==> src/rtl/hamming_secded_serial_decoder_pkg.sv <==
// Shared Hamming code geometry helpers and the decoder's enum types.
package hamming_pkg;

  typedef enum logic [1:0] {CLEAN, CORR, UNCORR} err_class_e;
  typedef enum logic {EMPTY, FULL} slot_state_e;

  function automatic int unsigned n_of(input int unsigned r);
    return (1 << r) - 1;
  endfunction

  function automatic int unsigned k_of(input int unsigned r);
    return n_of(r) - r;
  endfunction

  function automatic bit is_pow2(input int unsigned pos);
    return (pos != 0) && ((pos & (pos - 1)) == 0);
  endfunction

  // Code position holding data bit idx (idx-th non-power position, ascending).
  function automatic int unsigned data_pos(input int unsigned r, input int unsigned idx);
    int unsigned cnt = 0;
    for (int unsigned p = 1; p <= n_of(r); p++) begin
      if (!is_pow2(p)) begin
        if (cnt == idx) return p;
        cnt++;
      end
    end
    return 0;
  endfunction

  // Data index carried by a non-power code position.
  function automatic int unsigned pos_to_data(input int unsigned pos);
    int unsigned cnt = 0;
    for (int unsigned p = 1; p < pos; p++) begin
      if (!is_pow2(p)) cnt++;
    end
    return cnt;
  endfunction

endpackage

==> src/rtl/hamming_secded_serial_decoder_syndrome.sv <==
// Combinational Hamming/SECDED check: syndrome, overall parity, corrected data, class.
module hamming_syndrome_calc
  import hamming_pkg::*;
#(
  parameter int unsigned R   = 4,
  parameter int unsigned EXT = 1
) (
  input  logic [n_of(R)+EXT-1:0] cw,
  output logic [R-1:0]           syndrome_c,
  output logic                   parity_c,
  output logic [k_of(R)-1:0]     data_c,
  output err_class_e             err_class_c
);

  localparam int unsigned N = n_of(R);
  localparam int unsigned K = k_of(R);

  logic [N:1] pos;
  logic       flip;

  // cw bit EXT+p-1 carries position p; bit 0 is the ext bit when present.
  always_comb begin
    syndrome_c = '0;
    for (int unsigned p = 1; p <= N; p++) begin
      if (cw[EXT+p-1]) syndrome_c = syndrome_c ^ R'(p);
    end
    parity_c = (EXT != 0) ? ^cw : 1'b0;
    flip     = (syndrome_c != '0) && ((EXT == 0) || parity_c);
    for (int unsigned p = 1; p <= N; p++) begin
      pos[p] = cw[EXT+p-1] ^ (flip && (syndrome_c == R'(p)));
    end
    if ((EXT != 0) && (syndrome_c != '0) && !parity_c) err_class_c = UNCORR;
    else if ((syndrome_c != '0) || parity_c)           err_class_c = CORR;
    else                                               err_class_c = CLEAN;
  end

  for (genvar i = 0; i < K; i++) begin : g_data
    assign data_c[i] = pos[data_pos(R, i)];
  end

endmodule

==> src/rtl/hamming_secded_serial_decoder.sv <==
// Serial Hamming SEC/SECDED decoder: bit collection, one-deep pending word,
// valid/ready output slot with overrun flag and saturating error counters.
module hamming_secded_serial_decoder
  import hamming_pkg::*;
#(
  parameter int unsigned R         = 4,
  parameter int unsigned EXT       = 1,
  parameter int unsigned MSB_FIRST = 1,
  parameter int unsigned CNT_W     = 16
) (
  input  logic                 CLK,
  input  logic                 REST,
  input  logic                 DEVICE_EN,
  input  logic                 BIT_STB,
  input  logic                 SERIAL_IN,
  output logic [k_of(R)-1:0]   DATA_OUT,
  output logic                 DATA_VALID,
  input  logic                 DATA_READY,
  output logic                 CORRECTED,
  output logic                 UNCORRECTABLE,
  output logic [R-1:0]         SYNDROME,
  output logic                 OVERRUN,
  output logic [CNT_W-1:0]     COR_CNT,
  output logic [CNT_W-1:0]     UNC_CNT
);

  localparam int unsigned N   = n_of(R);
  localparam int unsigned K   = k_of(R);
  localparam int unsigned W   = N + EXT;
  localparam int unsigned BCW = $clog2(W);

  slot_state_e    state;
  logic [W-1:0]   sr, sr_next, cw_reg;
  logic [BCW-1:0] bit_cnt;
  logic           pend;

  logic [R-1:0]   syn_c;
  logic           par_c;
  logic [K-1:0]   dec_data_c;
  err_class_e     cls_c;

  logic strobe_c, last_bit_c, word_done_c, load_c;

  // Both bit orders land position p at sr bit EXT+p-1 once the word is complete.
  always_comb begin
    if (MSB_FIRST != 0) sr_next = {sr[W-2:0], SERIAL_IN};
    else                sr_next = {SERIAL_IN, sr[W-1:1]};
  end

  assign strobe_c    = BIT_STB && DEVICE_EN;
  assign last_bit_c  = (bit_cnt == BCW'(W - 1));
  assign word_done_c = strobe_c && last_bit_c;
  assign load_c      = pend && ((state == EMPTY) || DATA_READY);

  hamming_syndrome_calc #(.R(R), .EXT(EXT)) u_syndrome (
    .cw          (cw_reg),
    .syndrome_c  (syn_c),
    .parity_c    (par_c),
    .data_c      (dec_data_c),
    .err_class_c (cls_c)
  );

  always_ff @(posedge CLK) begin
    if (REST) begin
      state         <= EMPTY;
      sr            <= '0;
      cw_reg        <= '0;
      bit_cnt       <= '0;
      pend          <= 1'b0;
      DATA_OUT      <= '0;
      DATA_VALID    <= 1'b0;
      CORRECTED     <= 1'b0;
      UNCORRECTABLE <= 1'b0;
      SYNDROME      <= '0;
      OVERRUN       <= 1'b0;
      COR_CNT       <= '0;
      UNC_CNT       <= '0;
    end else begin
      if (strobe_c) begin
        sr      <= sr_next;
        bit_cnt <= last_bit_c ? '0 : bit_cnt + BCW'(1);
      end

      // A completing word always wins cw_reg; an undelivered older word is dropped.
      if (word_done_c) begin
        cw_reg <= sr_next;
        pend   <= 1'b1;
        if (pend && !load_c) OVERRUN <= 1'b1;
      end else if (load_c) begin
        pend <= 1'b0;
      end

      if (load_c) begin
        state         <= FULL;
        DATA_VALID    <= 1'b1;
        DATA_OUT      <= dec_data_c;
        SYNDROME      <= syn_c;
        CORRECTED     <= (cls_c == CORR);
        UNCORRECTABLE <= (cls_c == UNCORR);
        if ((cls_c == CORR) && (COR_CNT != {CNT_W{1'b1}}))   COR_CNT <= COR_CNT + CNT_W'(1);
        if ((cls_c == UNCORR) && (UNC_CNT != {CNT_W{1'b1}})) UNC_CNT <= UNC_CNT + CNT_W'(1);
      end else if ((state == FULL) && DATA_READY) begin
        state      <= EMPTY;
        DATA_VALID <= 1'b0;
      end
    end
  end

endmodule

==> config.mk <==
export PLATFORM = ihp-sg13g2
export DESIGN_NAME = hamming_secded_serial_decoder
export DESIGN_NICKNAME = d
export VERILOG_FILES = /design/src/rtl/hamming_secded_serial_decoder_pkg.sv /design/src/rtl/hamming_secded_serial_decoder_syndrome.sv /design/src/rtl/hamming_secded_serial_decoder.sv
export SDC_FILE = /design/constraint.sdc
export NUM_CORES = 1
export LEC_CHECK = 0
export ABC_CLOCK_PERIOD_IN_PS = 2700
export BUFFER_PORTS_ARGS = -buffer_cell sg13g2_buf_2
export CAP_MARGIN = 0
export CORE_ASPECT_RATIO = 0.9
export CORE_MARGIN = 18
export CORE_UTILIZATION = 35
export CTS_CLUSTER_DIAMETER = 150
export DETAILED_ROUTE_END_ITERATION = 7
export GPL_TIMING_DRIVEN = 1
export RECOVER_POWER = 25
export SYNTH_ARGS = -nofsm -noshare
export SYNTH_HDL_FRONTEND = slang
export SYNTH_SLANG_ARGS = --single-unit
==> constraint.sdc <==
create_clock -name CLK -period 2.7 [get_ports CLK]
set_clock_uncertainty 0.2 [all_clocks]
set_input_delay 0.405 -clock CLK [delete_from_list [all_inputs] [get_ports CLK]]
set_output_delay 0.405 -clock CLK [all_outputs]
set_load 0.005 [all_outputs]
== Word level (Yosys, flattened, before mapping) ==
Cells that the tools add are included.

* Eq/ne operators: 16
* Mux-type cells: 22
* Bitwise operators: 26
* Add/sub/neg operators: 3
* Reduce and logical (&&, ||, !) cells: 31

{| class="wikitable"
|+ Operators with widths
! kind !! number
|-
| 2-to-1 mux 4 bit || 9
|-
| adder 16 x 1 -> 16 bit (second input constant) || 2
|-
| equality test 4 bit (second input constant) || 8
|-
| != test 16 bit (second input constant) || 2
|-
| logical AND 1 bit || 20
|-
| parity 16 bit || 1
|-
| equality test 4 x 3 -> 1 bit (second input constant) || 3
|-
| 2-to-1 mux 3 bit || 4
|-
| inverter 2 bit || 6
|-
| inverter 3 bit || 4
|-
| bitwise XOR 1 bit || 11
|-
| 2-to-1 mux 1 bit || 6
|-
| 2-to-1 mux 2 bit || 3
|-
| AND reduction 2 bit || 3
|-
| adder 4 x 1 -> 4 bit (second input constant) || 1
|-
| equality test 4 x 2 -> 1 bit (second input constant) || 1
|-
| inverter 4 bit || 1
|-
| nonzero test 2 bit || 2
|-
| nonzero test 4 bit || 1
|-
| inverter 1 bit (first input constant) || 3
|-
| equality test 2 x 1 -> 1 bit (second input constant) || 1
|-
| equality test 2 bit (second input constant) || 1
|-
| logical NOT 1 bit || 2
|-
| logical OR 1 bit || 2
|-
| inverter 1 bit || 1
|}

* Register bits: 87

== Logic depth before layout (Yosys ltp) ==
Gate-level depths: netlist of the first run.

* Word-level depth: 33
* Depth in mapped cells: 10

== By module ==
From an unflattened synthesis of the first run, not the netlist that was laid out.

* Cell total of the unflattened synthesis: 573
* Area, all modules: 9037.3 um^2

{| class="wikitable"
|+ By module, submodules not included
! module !! seq. area each (um^2) !! area an instance (um^2) !! cells an instance !! times used
|-
| hamming_secded_serial_decoder || 4262.0 || 7932.6 || 478 || 1
|-
| hamming_syndrome_calc || 0.0 || 1104.7 || 95 || 1
|}

== Least setup slack after synthesis of the first run ==
No wires, ideal clock.

* Path kind: flip-flop to flip-flop
* From: register cw_reg[7]
* To: register UNC_CNT[11]
* Library setup time: 0.122 ns
* Buffers on the path: 0
* Stages on the path, launching flop included: 8
* Path slack: 0.795 ns
* Arrival: 1.583 ns
* Clock period less this slack: 1.905 ns
* Cells stage by stage: dfrbpq_1 xor2_1 xnor2_1 xor2_1 xnor2_1 nand2_2 nor4_1 mux2_1

* Word-level cells in the longest chain between the ends: 20
* Elaborated cells on any way between the ends: 26
* Those cells by class: 1 x eq/ne; 11 x mux; 7 x bitwise; 7 x reduce/logical

{| class="wikitable"
|+ RTL lines
! element !! RTL line !! source
|-
| start: declaration || hamming_secded_serial_decoder.sv:33 || <nowiki>logic [W-1:0] sr, sr_next, cw_reg;</nowiki>
|-
| start signal: assignment || hamming_secded_serial_decoder.sv:86 || <nowiki>cw_reg <= sr_next;</nowiki>
|-
| 2-to-1 mux 3 bit || hamming_secded_serial_decoder_syndrome.sv:25 || <nowiki>if (cw[EXT+p-1]) syndrome_c = syndrome_c ^ R'(p);</nowiki>
|-
| 2-to-1 mux 4 bit || hamming_secded_serial_decoder_syndrome.sv:25 ||
|-
| inverter 2 bit (no line) or 2-to-1 mux 4 bit (tied branches) || -- ||
|-
| 2-to-1 mux 4 bit or inverter 2 bit (tied branches) || -- ||
|-
| 2-to-1 mux 4 bit || hamming_secded_serial_decoder_syndrome.sv:25 ||
|-
| inverter 3 bit (no line) or inverter 2 bit (tied branches) || -- ||
|-
| 2-to-1 mux 4 bit || hamming_secded_serial_decoder_syndrome.sv:25 ||
|-
| 2-to-1 mux 4 bit or inverter 3 bit (tied branches) || -- ||
|-
| (+4 left out) || -- ||
|-
| 2-to-1 mux 4 bit || hamming_secded_serial_decoder_syndrome.sv:25 ||
|-
| nonzero test 4 bit || hamming_secded_serial_decoder_syndrome.sv:32, hamming_secded_serial_decoder_syndrome.sv:33 ||
|-
| logical OR 1 bit || hamming_secded_serial_decoder_syndrome.sv:33 || <nowiki>else if ((syndrome_c != '0) || parity_c) err_class_c = CORR;</nowiki>
|-
| 2-to-1 mux 1 bit || hamming_secded_serial_decoder_syndrome.sv:33 ||
|-
| 2-to-1 mux 2 bit * || hamming_secded_serial_decoder_syndrome.sv:32 || <nowiki>if ((EXT != 0) && (syndrome_c != '0) && !parity_c) err_class_c = UNCORR;</nowiki>
|-
| equality test 2 bit * || hamming_secded_serial_decoder.sv:101 || <nowiki>if ((cls_c == UNCORR) && (UNC_CNT != {CNT_W{1'b1}})) UNC_CNT <= UNC_CNT + CNT_W'(1);</nowiki>
|-
| logical AND 1 bit * || hamming_secded_serial_decoder.sv:101 ||
|-
| AND reduction 2 bit (no line) * || -- ||
|-
| end signal: assignment || hamming_secded_serial_decoder.sv:101 ||
|-
| end: declaration || hamming_secded_serial_decoder.sv:24 || <nowiki>output logic [CNT_W-1:0] UNC_CNT</nowiki>
|}

Mark *: on every way between the ends. The rest lies on a longest branch, timed or not.
A chain may end at the register's enable or synchronous reset.

== Worst setup path after layout of the first run ==
* From: register cw_reg[7]
* To: register UNC_CNT[3]

The elaborated chain is that of the path after synthesis.

==> results.py, run 1 <==
metrics = {
    "outcome": {
        "status": "finished, violations left",
        "violations": "max-fanout violations",
    },
    "synthesis": {
        "netlist_area_um2": 8340,
        "avgSynthCellArea_um2": 16.4,
        "synth.top_cells.by_area": "dfrbpq_1 (51%), xnor2_1 (8.4%), nand2_1 (6.7%), a21oi_1 (6.3%), nor2_1 (4.1%)",
        "synth_top_area_share_pct": 51.1,
        "muxShareOfSynthArea_pct": 3.26,
        "synth_xor_area_share_pct": 9.57,
        "synth_comb_area_leader": "simple AND/OR/NAND/NOR gates",
        "yosys.area_share.simple_pct": 23.0,
        "yosys_register_bits": 87,
        "synth_area_leader_cell": "dfrbpq_1",
        "synth-compound-area-share_pct": 8.96,
        "synth_cells": 508,
        "seq_area_frac_synth_pct": 51.1,
        "yosys_warnings": 1,
        "synth.distinct_cells": 32,
    },
    "cts": {
        "clock_sinks": 87,
        "insertion_delay_ns": 0.30,
        "cts_resized": 0,
        "clk_path_buf_depth": 2,
        "postCtsSetupBuffers": 0,
        "clockRootBuffer": "buf_8",
        "cts_tree": "built",
        "path_clk_slew_ns": 0.03,
        "cts_buffers": 17,
        "cts_max_level": 4,
        "hold_buffers": 0,
    },
    "timing": {
        "setup_tns_ns": 0,
        "whs_ns": 0.0985,
        "rsz0062_at_grt": "false",
        "worst_slew_pin_slew_ns": 0.425,
        "finalHoldViolCount": 0,
        "drv_slew": 0,
        "drv_fanout": 1,
        "fin_crit_ns": 2.32,
        "relSlewSlack_pct": 83.1,
        "layout_setup_ws_ns": 0.385,
        "clock.fmax_mhz": 432,
        "fin_crit_sh_pct": 85.7,
        "finalSetupViolCount": 0,
    },
    "power_and_ir_drop": {
        "ir_worst_vdd_uv": 9600,
        "p_per_area_nw_per_um2": 302,
        "fin_total_pwr_w": 0.00309,
        "leakage_nw": 857,
    },
    "routing": {
        "vias_per_cell": 5.48,
        "wl_um": 14600,
        "routedWlPerCell_um": 21.4,
        "drt_iter0_drc": 201,
        "ant_nets": 0,
        "drt_pass1_iterations": 4,
        "vias": 3735,
        "route.detailed.drc": 0,
    },
    "floorplanning": {
        "die-area_um2": 36300,
        "taps": 0,
        "rows": 38,
        "fp.dieW_um": 199,
        "die_y_um": 182,
        "core_um2": 23300,
        "ioPinCount": 57,
        "start_util_pct": 35.8,
    },
    "grt": {
        "grt_overflow": 0,
        "grt_pass1_wl_um": 24200,
        "grt_use_metal2_pct": 14.6,
        "grt_pass1_vias": 3851,
        "use_metal4_pct": 0.0365,
        "metal3_usage_pct": 8.65,
        "antenna_found_initial": 0,
        "grt_usage_pct": 5.67,
        "grt_max_degree": 17,
        "busiest_layer": "Metal2",
    },
    "worst_setup_path": {
        "critPathKind": "reg -> reg",
        "crit_chain": "xor2_1, xnor2_1, xor2_1, xnor2_1, nand3b_1, nor4_2, mux2_1",
        "critPathLaunch": "cw_reg[7]$_SDFFE_PP0P_",
        "start_kind": "register",
        "path_buf_inv": 0,
        "cp_top_family": "XOR/XNOR gates",
        "endpoint_kind": "register",
        "slowest_delay_ns": 0.41,
        "r2r_start": "cw_reg[7]$_SDFFE_PP0P_",
        "arrival_ns": 2.29,
        "required_ns": 2.68,
        "slowest_stage": "nand3b_1",
        "critPathMaxFanout": 8,
    },
    "layout": {
        "layout-drive-gt1-share_pct": 7.77,
        "diodes": 0,
        "area_growth_pct": 22.8,
        "final_cells": 682,
        "num-fill-cells": 1426,
        "fin_nets": 681,
    },
    "flow_run": {
        "cap_viol_max_count": 0,
    },
    "worst_hold_path": {
        "min_from": "SERIAL_IN",
        "min_path_type": "in -> reg",
    },
    "placement": {
        "pre_cts_slack_ns": 0.397,
        "gp_congestion": 0.447,
        "dp_hpwl_um": 11600,
        "portBuffers": 56,
        "dp.cells": 656,
    },
}
## worst paths after layout
kind	end	slack, ns	cells after the start
hold / removal	cw_reg[0]$_SDFFE_PP0P_	0.1	3
setup reg to reg	UNC_CNT[3]$_SDFFE_PP0P_	0.38	7
setup / recovery	UNC_CNT[3]$_SDFFE_PP0P_	0.38	7
hold reg to reg	SYNDROME[3]$_SDFFE_PP0P_	0.1	2
## synth_stat cells
cell      count
nor3_1       26
nor2b_1      14
o21ai_1      17
buf_2         1
nand2_1      77
dfrbpq_1     87
and4_1        3
nand2b_1      1
buf_1        25
mux2_1       15
nor2_1       47
or2_1         2
or3_1         3
nand3_1       9
nor4_1       11
buf_8         1
a21oi_1      58
nand3b_1      3
nand4_1       9
buf_4         1
or4_2         1
tiehi         1
and3_1        1
inv_1        19
a22oi_1       5
a21o_1        1
and2_1       10
or3_2         1
nand2_2       1
xor2_1        7
nor4_2        3
xnor2_1      48
## worst min-delay path, stage by stage
cell and delay, ns:
buf_2 0.06, nand2_1 0.03, a21oi_1 0.05
## area by class of cell
class / instances / area [um^2] / share of cell area (%)
flip-flops and latches: 87 / 4260 / 41.6
multi-input cells: 373 / 3740 / 36.5
clock buffers: 17 / 749 / 7.32
repair buffers: 90 / 708 / 6.91
tie cells: 87 / 631 / 6.17
inverters: 19 / 103 / 1.01
clock inverters: 9 / 49.0 / 0.478
## power breakdown
part | internal (W) | switching [W] | total [W]
Clock | 0.000896 | 0.000402 | 0.00130
Sequential | 0.00175 | 0.00000109 | 0.00175
Combinational | 0.00000870 | 0.0000360 | 0.0000448
Total | 0.00265 | 0.000440 | 0.00309
## cell usage in the layout (no fill, tap or decap), types with 2 or more instances in the layout
cell type and count:
nand3b_1 3, nor2b_1 14, buf_16 16, mux2_1 15, inv_1 28, buf_1 60, and2_1 10, nor3_1 26
nand4_1 9, o21ai_1 17, xnor2_1 48, nand2_1 77, nor4_1 11, a21oi_1 58, xor2_1 7, a22oi_1 5
tiehi 87, nor4_2 3, or3_1 3, dfrbpq_1 87, nor2_1 47, and4_1 3, buf_2 30, or2_1 2
nand3_1 9
## per-stage QoR
step	utilization [%]	area (um^2)
after global placement	40.7	9490
after detailed placement	40.7	9490
final	43.9	10200
after floorplan	-	8960
after global routing	43.9	10200
after CTS	44.1	10300
## kinds of logic (layout without fill, tap and decap cells)
kind of cell              Yosys count  in the layout
muxes                              15             15
DFF                                87             87
and+or+nand+nor                   222            222
xor gates and xnor gates           55             55
buffers and inverters              47            135
AOI/OAI and AO/OA                  81             81
other                               1             87
## per-layer routing
layer | vias to the layer above | wire length (um)
Metal3 | 66 | 6160
Metal4 | 0 | 312
Metal2 | 1637 | 8100
Metal5 | - | 0
Metal1 | 2032 | -
Note: power is estimated with default switching activity, not from simulation.
==> run 2: changes to the inputs <==
- ABC_CLOCK_PERIOD_IN_PS: 2700 -> 2500
- clock period: 2.7 -> 2.5 ns (I/O delays scaled with it)
==> results.py, run 2 (same netlist as run 1, synthesis figures left out) <==
metrics = {
    "worst_setup_path": {
        "crit_chain": "xor2_1, xnor2_1, xor2_1, xnor2_1, buf_8, buf_1, nor3_1, a21oi_1, nor3_1",
        "endpoint_kind": "register",
        "r2r_start": "cw_reg[7]$_SDFFE_PP0P_",
        "start_kind": "register",
        "reg2reg_depth": 9,
        "critPathLaunch": "cw_reg[7]$_SDFFE_PP0P_",
        "arrival_ns": 2.13,
        "critPathKind": "reg -> reg",
        "slowest_stage": "xnor2_1",
        "slowest_delay_ns": 0.27,
        "critPathMaxFanout": 8,
        "rr_endpoint": "COR_CNT[14]$_SDFFE_PP0P_",
        "required_ns": 2.46,
        "reg2reg_setup_slack_ns": 0.32,
    },
    "layout": {
        "mostFrequentLayoutCells": "dfrbpq_1 (87), tiehi (87), nand2_1 (77), buf_1 (64), a21oi_1 (58)",
        "area_growth_pct": 23.0,
        "layout-drive-gt1-share_pct": 7.32,
        "diodes": 0,
        "fin_nets": 682,
    },
    "floorplanning": {
        "die_y_um": 182,
        "core_um2": 23300,
        "rows": 38,
        "start_util_pct": 35.8,
        "ioPinCount": 57,
        "taps": 0,
        "die-area_um2": 36300,
        "fp.dieW_um": 199,
    },
    "cts": {
        "cts_max_level": 4,
        "cts_tree": "built",
        "hold_buffers": 0,
        "clk_path_buf_depth": 2,
        "insertion_delay_ns": 0.30,
        "path_clk_slew_ns": 0.03,
        "cts_resized": 0,
        "clock_sinks": 87,
        "cts_buffers": 17,
        "clockRootBuffer": "buf_8",
    },
    "worst_hold_path": {
        "min_from": "SERIAL_IN",
        "min_path_type": "in -> reg",
        "min_to": "sr[0]$_SDFFE_PP0P_",
        "holdPathStages": 3,
    },
    "placement": {
        "dp_hpwl_um": 11500,
        "portBuffers": 56,
        "gp_congestion": 0.448,
    },
    "timing": {
        "clock.fmax_mhz": 460,
        "fin_crit_ns": 2.18,
        "drv_slew": 0,
        "finalSetupViolCount": 0,
        "worst_slew_pin_slew_ns": 0.388,
        "finalHoldViolCount": 0,
        "setup_tns_ns": 0,
        "relSlewSlack_pct": 84.5,
        "fin_crit_sh_pct": 87.0,
        "drv_fanout": 1,
        "whs_ns": 0.0858,
        "rsz0062_at_grt": "false",
    },
    "outcome": {
        "violations": "max-fanout violations",
        "status": "finished, violations left",
    },
    "routing": {
        "vias": 3752,
        "route.detailed.drc": 0,
        "ant_nets": 0,
        "drt_iter0_drc": 201,
        "wl_um": 14500,
        "drt_pass1_iterations": 4,
        "vias_per_cell": 5.49,
        "routedWlPerCell_um": 21.3,
    },
    "grt": {
        "grt_overflow": 0,
        "grt_pass1_wl_um": 24100,
        "antenna_found_initial": 0,
        "grt_max_degree": 17,
        "grt_pass1_vias": 3851,
        "grt_usage_pct": 5.63,
    },
    "power_and_ir_drop": {
        "leakage_nw": 856,
        "ir_worst_vdd_uv": 4920,
        "p_per_area_nw_per_um2": 326,
        "fin_total_pwr_w": 0.00334,
    },
    "flow_run": {
        "cap_viol_max_count": 0,
    },
}
## run 2: worst max-delay path by stage
stage,to,slack [ns],cells after the start
6_report,COR_CNT[14]$_SDFFE_PP0P_,0.32,9
3_5_place_dp,UNC_CNT[1]$_SDFFE_PP0P_,0.25,8
5_1_grt,COR_CNT[14]$_SDFFE_PP0P_,0.09,9
4_1_cts,UNC_CNT[1]$_SDFFE_PP0P_,0.23,8
2_1_floorplan,UNC_CNT[11]$_SDFFE_PP0P_,0.60,7
3_3_place_gp,UNC_CNT[2]$_SDFFE_PP0P_,0.31,8
## run 2: cell type report
| cell class | instances | area [um^2] |
|---|---|---|
| fillers | 1429 | 13000 |
| tie cells | 87 | 631 |
| inverters | 19 | 103 |
| clock buffers | 17 | 749 |
| clock inverters | 9 | 49.0 |
| repair buffers | 91 | 724 |
| flip-flops and latches | 87 | 4260 |
| multi-input cells | 373 | 3740 |
## run 2: critical path, delay by kind of cell (launching register included)
kind            cells  cell delay [ns]
compound gates      1             0.13
flops               1             0.23
buf+inv             2             0.25
xor+xnor            4             0.83
simple gates        2             0.39
## run 2: through the flow
step	setup WS, ns	utilization, %	instance area (um^2)	std cells
global route	0.0944	44.0	10300	683
global placement	0.306	40.7	9490	656
finish	0.325	44.0	10300	683
detailed placement	0.247	40.7	9490	656
CTS	0.226	44.2	10300	682
floorplan	0.595	-	8960	594
## run 2: power by group
group	switching, W	internal (W)
registers	0.00000126	0.00189
logic	0.0000387	0.00000940
clock network	0.000435	0.000968
## run 2: timing repair
action	4_1_cts	5_1_grt
endpoints found under the setup margin	0	8
hold endpoints to repair	0	0
setup buffers	0	1
## run 2: layer usage
metal | track usage (%) | vias up | routed length (um)
Metal1 | - | 2027 | -
Metal3 | 8.57 | 58 | 6160
Metal2 | 14.6 | 1667 | 8060
Metal4 | 0.0243 | 0 | 312
Metal5 | 0 | - | 0
==> run 3: changes to the inputs <==
- CORE_MARGIN: 18 -> not set
==> results.py, run 3 (same netlist as run 1, synthesis figures left out) <==
metrics = {
    "routing": {
        "route.detailed.drc": 0,
        "drt_pass1_iterations": 4,
        "routedWlPerCell_um": 21.0,
        "ant_nets": 0,
        "wl_um": 14300,
        "vias": 3792,
        "drt_iter0_drc": 228,
        "vias_per_cell": 5.54,
    },
    "cts": {
        "cts_max_level": 4,
        "cts_buffers": 17,
        "clock_sinks": 87,
        "clockRootBuffer": "buf_8",
        "clk_path_buf_depth": 2,
        "cts_tree": "built",
        "insertion_delay_ns": 0.30,
        "path_clk_slew_ns": 0.03,
        "hold_buffers": 0,
    },
    "timing": {
        "clock.fmax_mhz": 463,
        "drv_slew": 0,
        "fin_crit_sh_pct": 86.4,
        "relSlewSlack_pct": 81.8,
        "worst_slew_pin_slew_ns": 0.457,
        "finalSetupViolCount": 0,
        "rsz0062_at_grt": "false",
        "setup_tns_ns": 0,
        "drv_fanout": 1,
        "finalHoldViolCount": 0,
        "fin_crit_ns": 2.16,
    },
    "worst_setup_path": {
        "arrival_ns": 2.12,
        "required_ns": 2.46,
        "slowest_delay_ns": 0.30,
        "start_kind": "register",
        "critPathKind": "reg -> reg",
        "critPathLaunch": "cw_reg[7]$_SDFFE_PP0P_",
        "r2r_start": "cw_reg[7]$_SDFFE_PP0P_",
        "critPathMaxFanout": 8,
        "endpoint_kind": "register",
        "slowest_stage": "nor3_1",
        "reg2reg_depth": 9,
        "crit_chain": "xor2_1, xnor2_1, xor2_1, xnor2_1, buf_8, buf_1, nor3_1, a21oi_1, nor3_1",
    },
    "grt": {
        "grt_overflow": 0,
        "grt_pass1_wl_um": 23600,
        "grt_pass1_vias": 3862,
        "antenna_found_initial": 0,
        "grt_max_degree": 17,
        "grt_usage_pct": 5.57,
    },
    "layout": {
        "fin_nets": 683,
        "regArea_um2": 4260,
        "diodes": 0,
        "layout-drive-gt1-share_pct": 8.63,
        "area_growth_pct": 23.5,
        "multiInputGateArea_um2": 3740,
        "mostFrequentLayoutCells": "dfrbpq_1 (87), tiehi (87), nand2_1 (77), a21oi_1 (58), buf_1 (56)",
        "num-fill-cells": 1421,
    },
    "power_and_ir_drop": {
        "fin_total_pwr_w": 0.00335,
        "ir_worst_vdd_uv": 15400,
        "leakage_nw": 855,
        "p_per_area_nw_per_um2": 325,
    },
    "worst_hold_path": {
        "holdPathStages": 3,
        "min_from": "SERIAL_IN",
        "min_path_type": "in -> reg",
    },
    "placement": {
        "portBuffers": 56,
        "dp_hpwl_um": 11100,
        "gp_congestion": 0.446,
    },
    "floorplanning": {
        "ioPinCount": 57,
        "core_um2": 23300,
        "rows": 38,
        "fp.dieW_um": 198,
        "taps": 0,
        "start_util_pct": 35.8,
        "die-area_um2": 35900,
        "die_y_um": 181,
    },
    "outcome": {
        "violations": "max-fanout violations",
        "status": "finished, violations left",
    },
    "flow_run": {
        "cap_viol_max_count": 0,
    },
}
## run 3: worst paths after layout
check                                           endpoint  slack, ns
worst max-delay path            COR_CNT[14]$_SDFFE_PP0P_       0.34
worst min-delay path                  sr[0]$_SDFFE_PP0P_       0.07
worst max register to register  COR_CNT[14]$_SDFFE_PP0P_       0.34
worst min register to register   cw_reg[15]$_SDFFE_PP0P_       0.11
## run 3: report_power, final
group	switching, W	total (W)	internal [W]
clock	0.000440	0.00141	0.000968
combinational	0.0000384	0.0000476	0.00000917
sequential	0.00000118	0.00189	0.00189
## run 3: layout make-up
type	instances	area share [%]
tie cells	87	6.13
repair buffers	92	7.40
clock inverters	9	0.476
flip-flops and latches	87	41.4
multi-input cells	373	36.3
clock buffers	17	7.28
inverters	19	1.00
## run 3: stage by stage
stage / utilization (%) / area [um^2] / hold WS, ns / worst slack (ns) / instances
6_report: 44.2 / 10300 / 0.0655 / 0.339 / 684
3_3_place_gp: 40.8 / 9500 / 0.0924 / 0.293 / 655
3_5_place_dp: 40.8 / 9500 / 0.0951 / 0.213 / 655
4_1_cts: 44.2 / 10300 / 0.0325 / 0.195 / 681
2_1_floorplan: - / 8960 / 0.0733 / 0.595 / 594
5_1_grt: 44.2 / 10300 / 0.0700 / 0.141 / 684
## run 3: worst max-delay path: cells and delay by family (launching register included)
kind / cells / cell delay, ns
buffers and inverters: 2 / 0.23
AO/OA/AOI/OAI: 1 / 0.14
AND/OR/NAND/NOR: 2 / 0.41
XOR/XNOR: 4 / 0.81
flip-flops: 1 / 0.23
## run 3: what timing repair did
| action | in CTS | in global routing |
|---|---|---|
| resized for setup | 0 | 0 |
| setup buffers | 0 | 3 |
| setup endpoints to repair | 0 | 11 |
## run 3: routing by layer
layer	part of all wire (%)	wire [um]	vias up	GRT usage, %
Metal5	0	0	-	0
Metal4	2.8	395	0	0.0858
Metal3	43	6180	91	8.95
Metal2	54	7770	1666	13.8
Metal1	-	-	2035	-
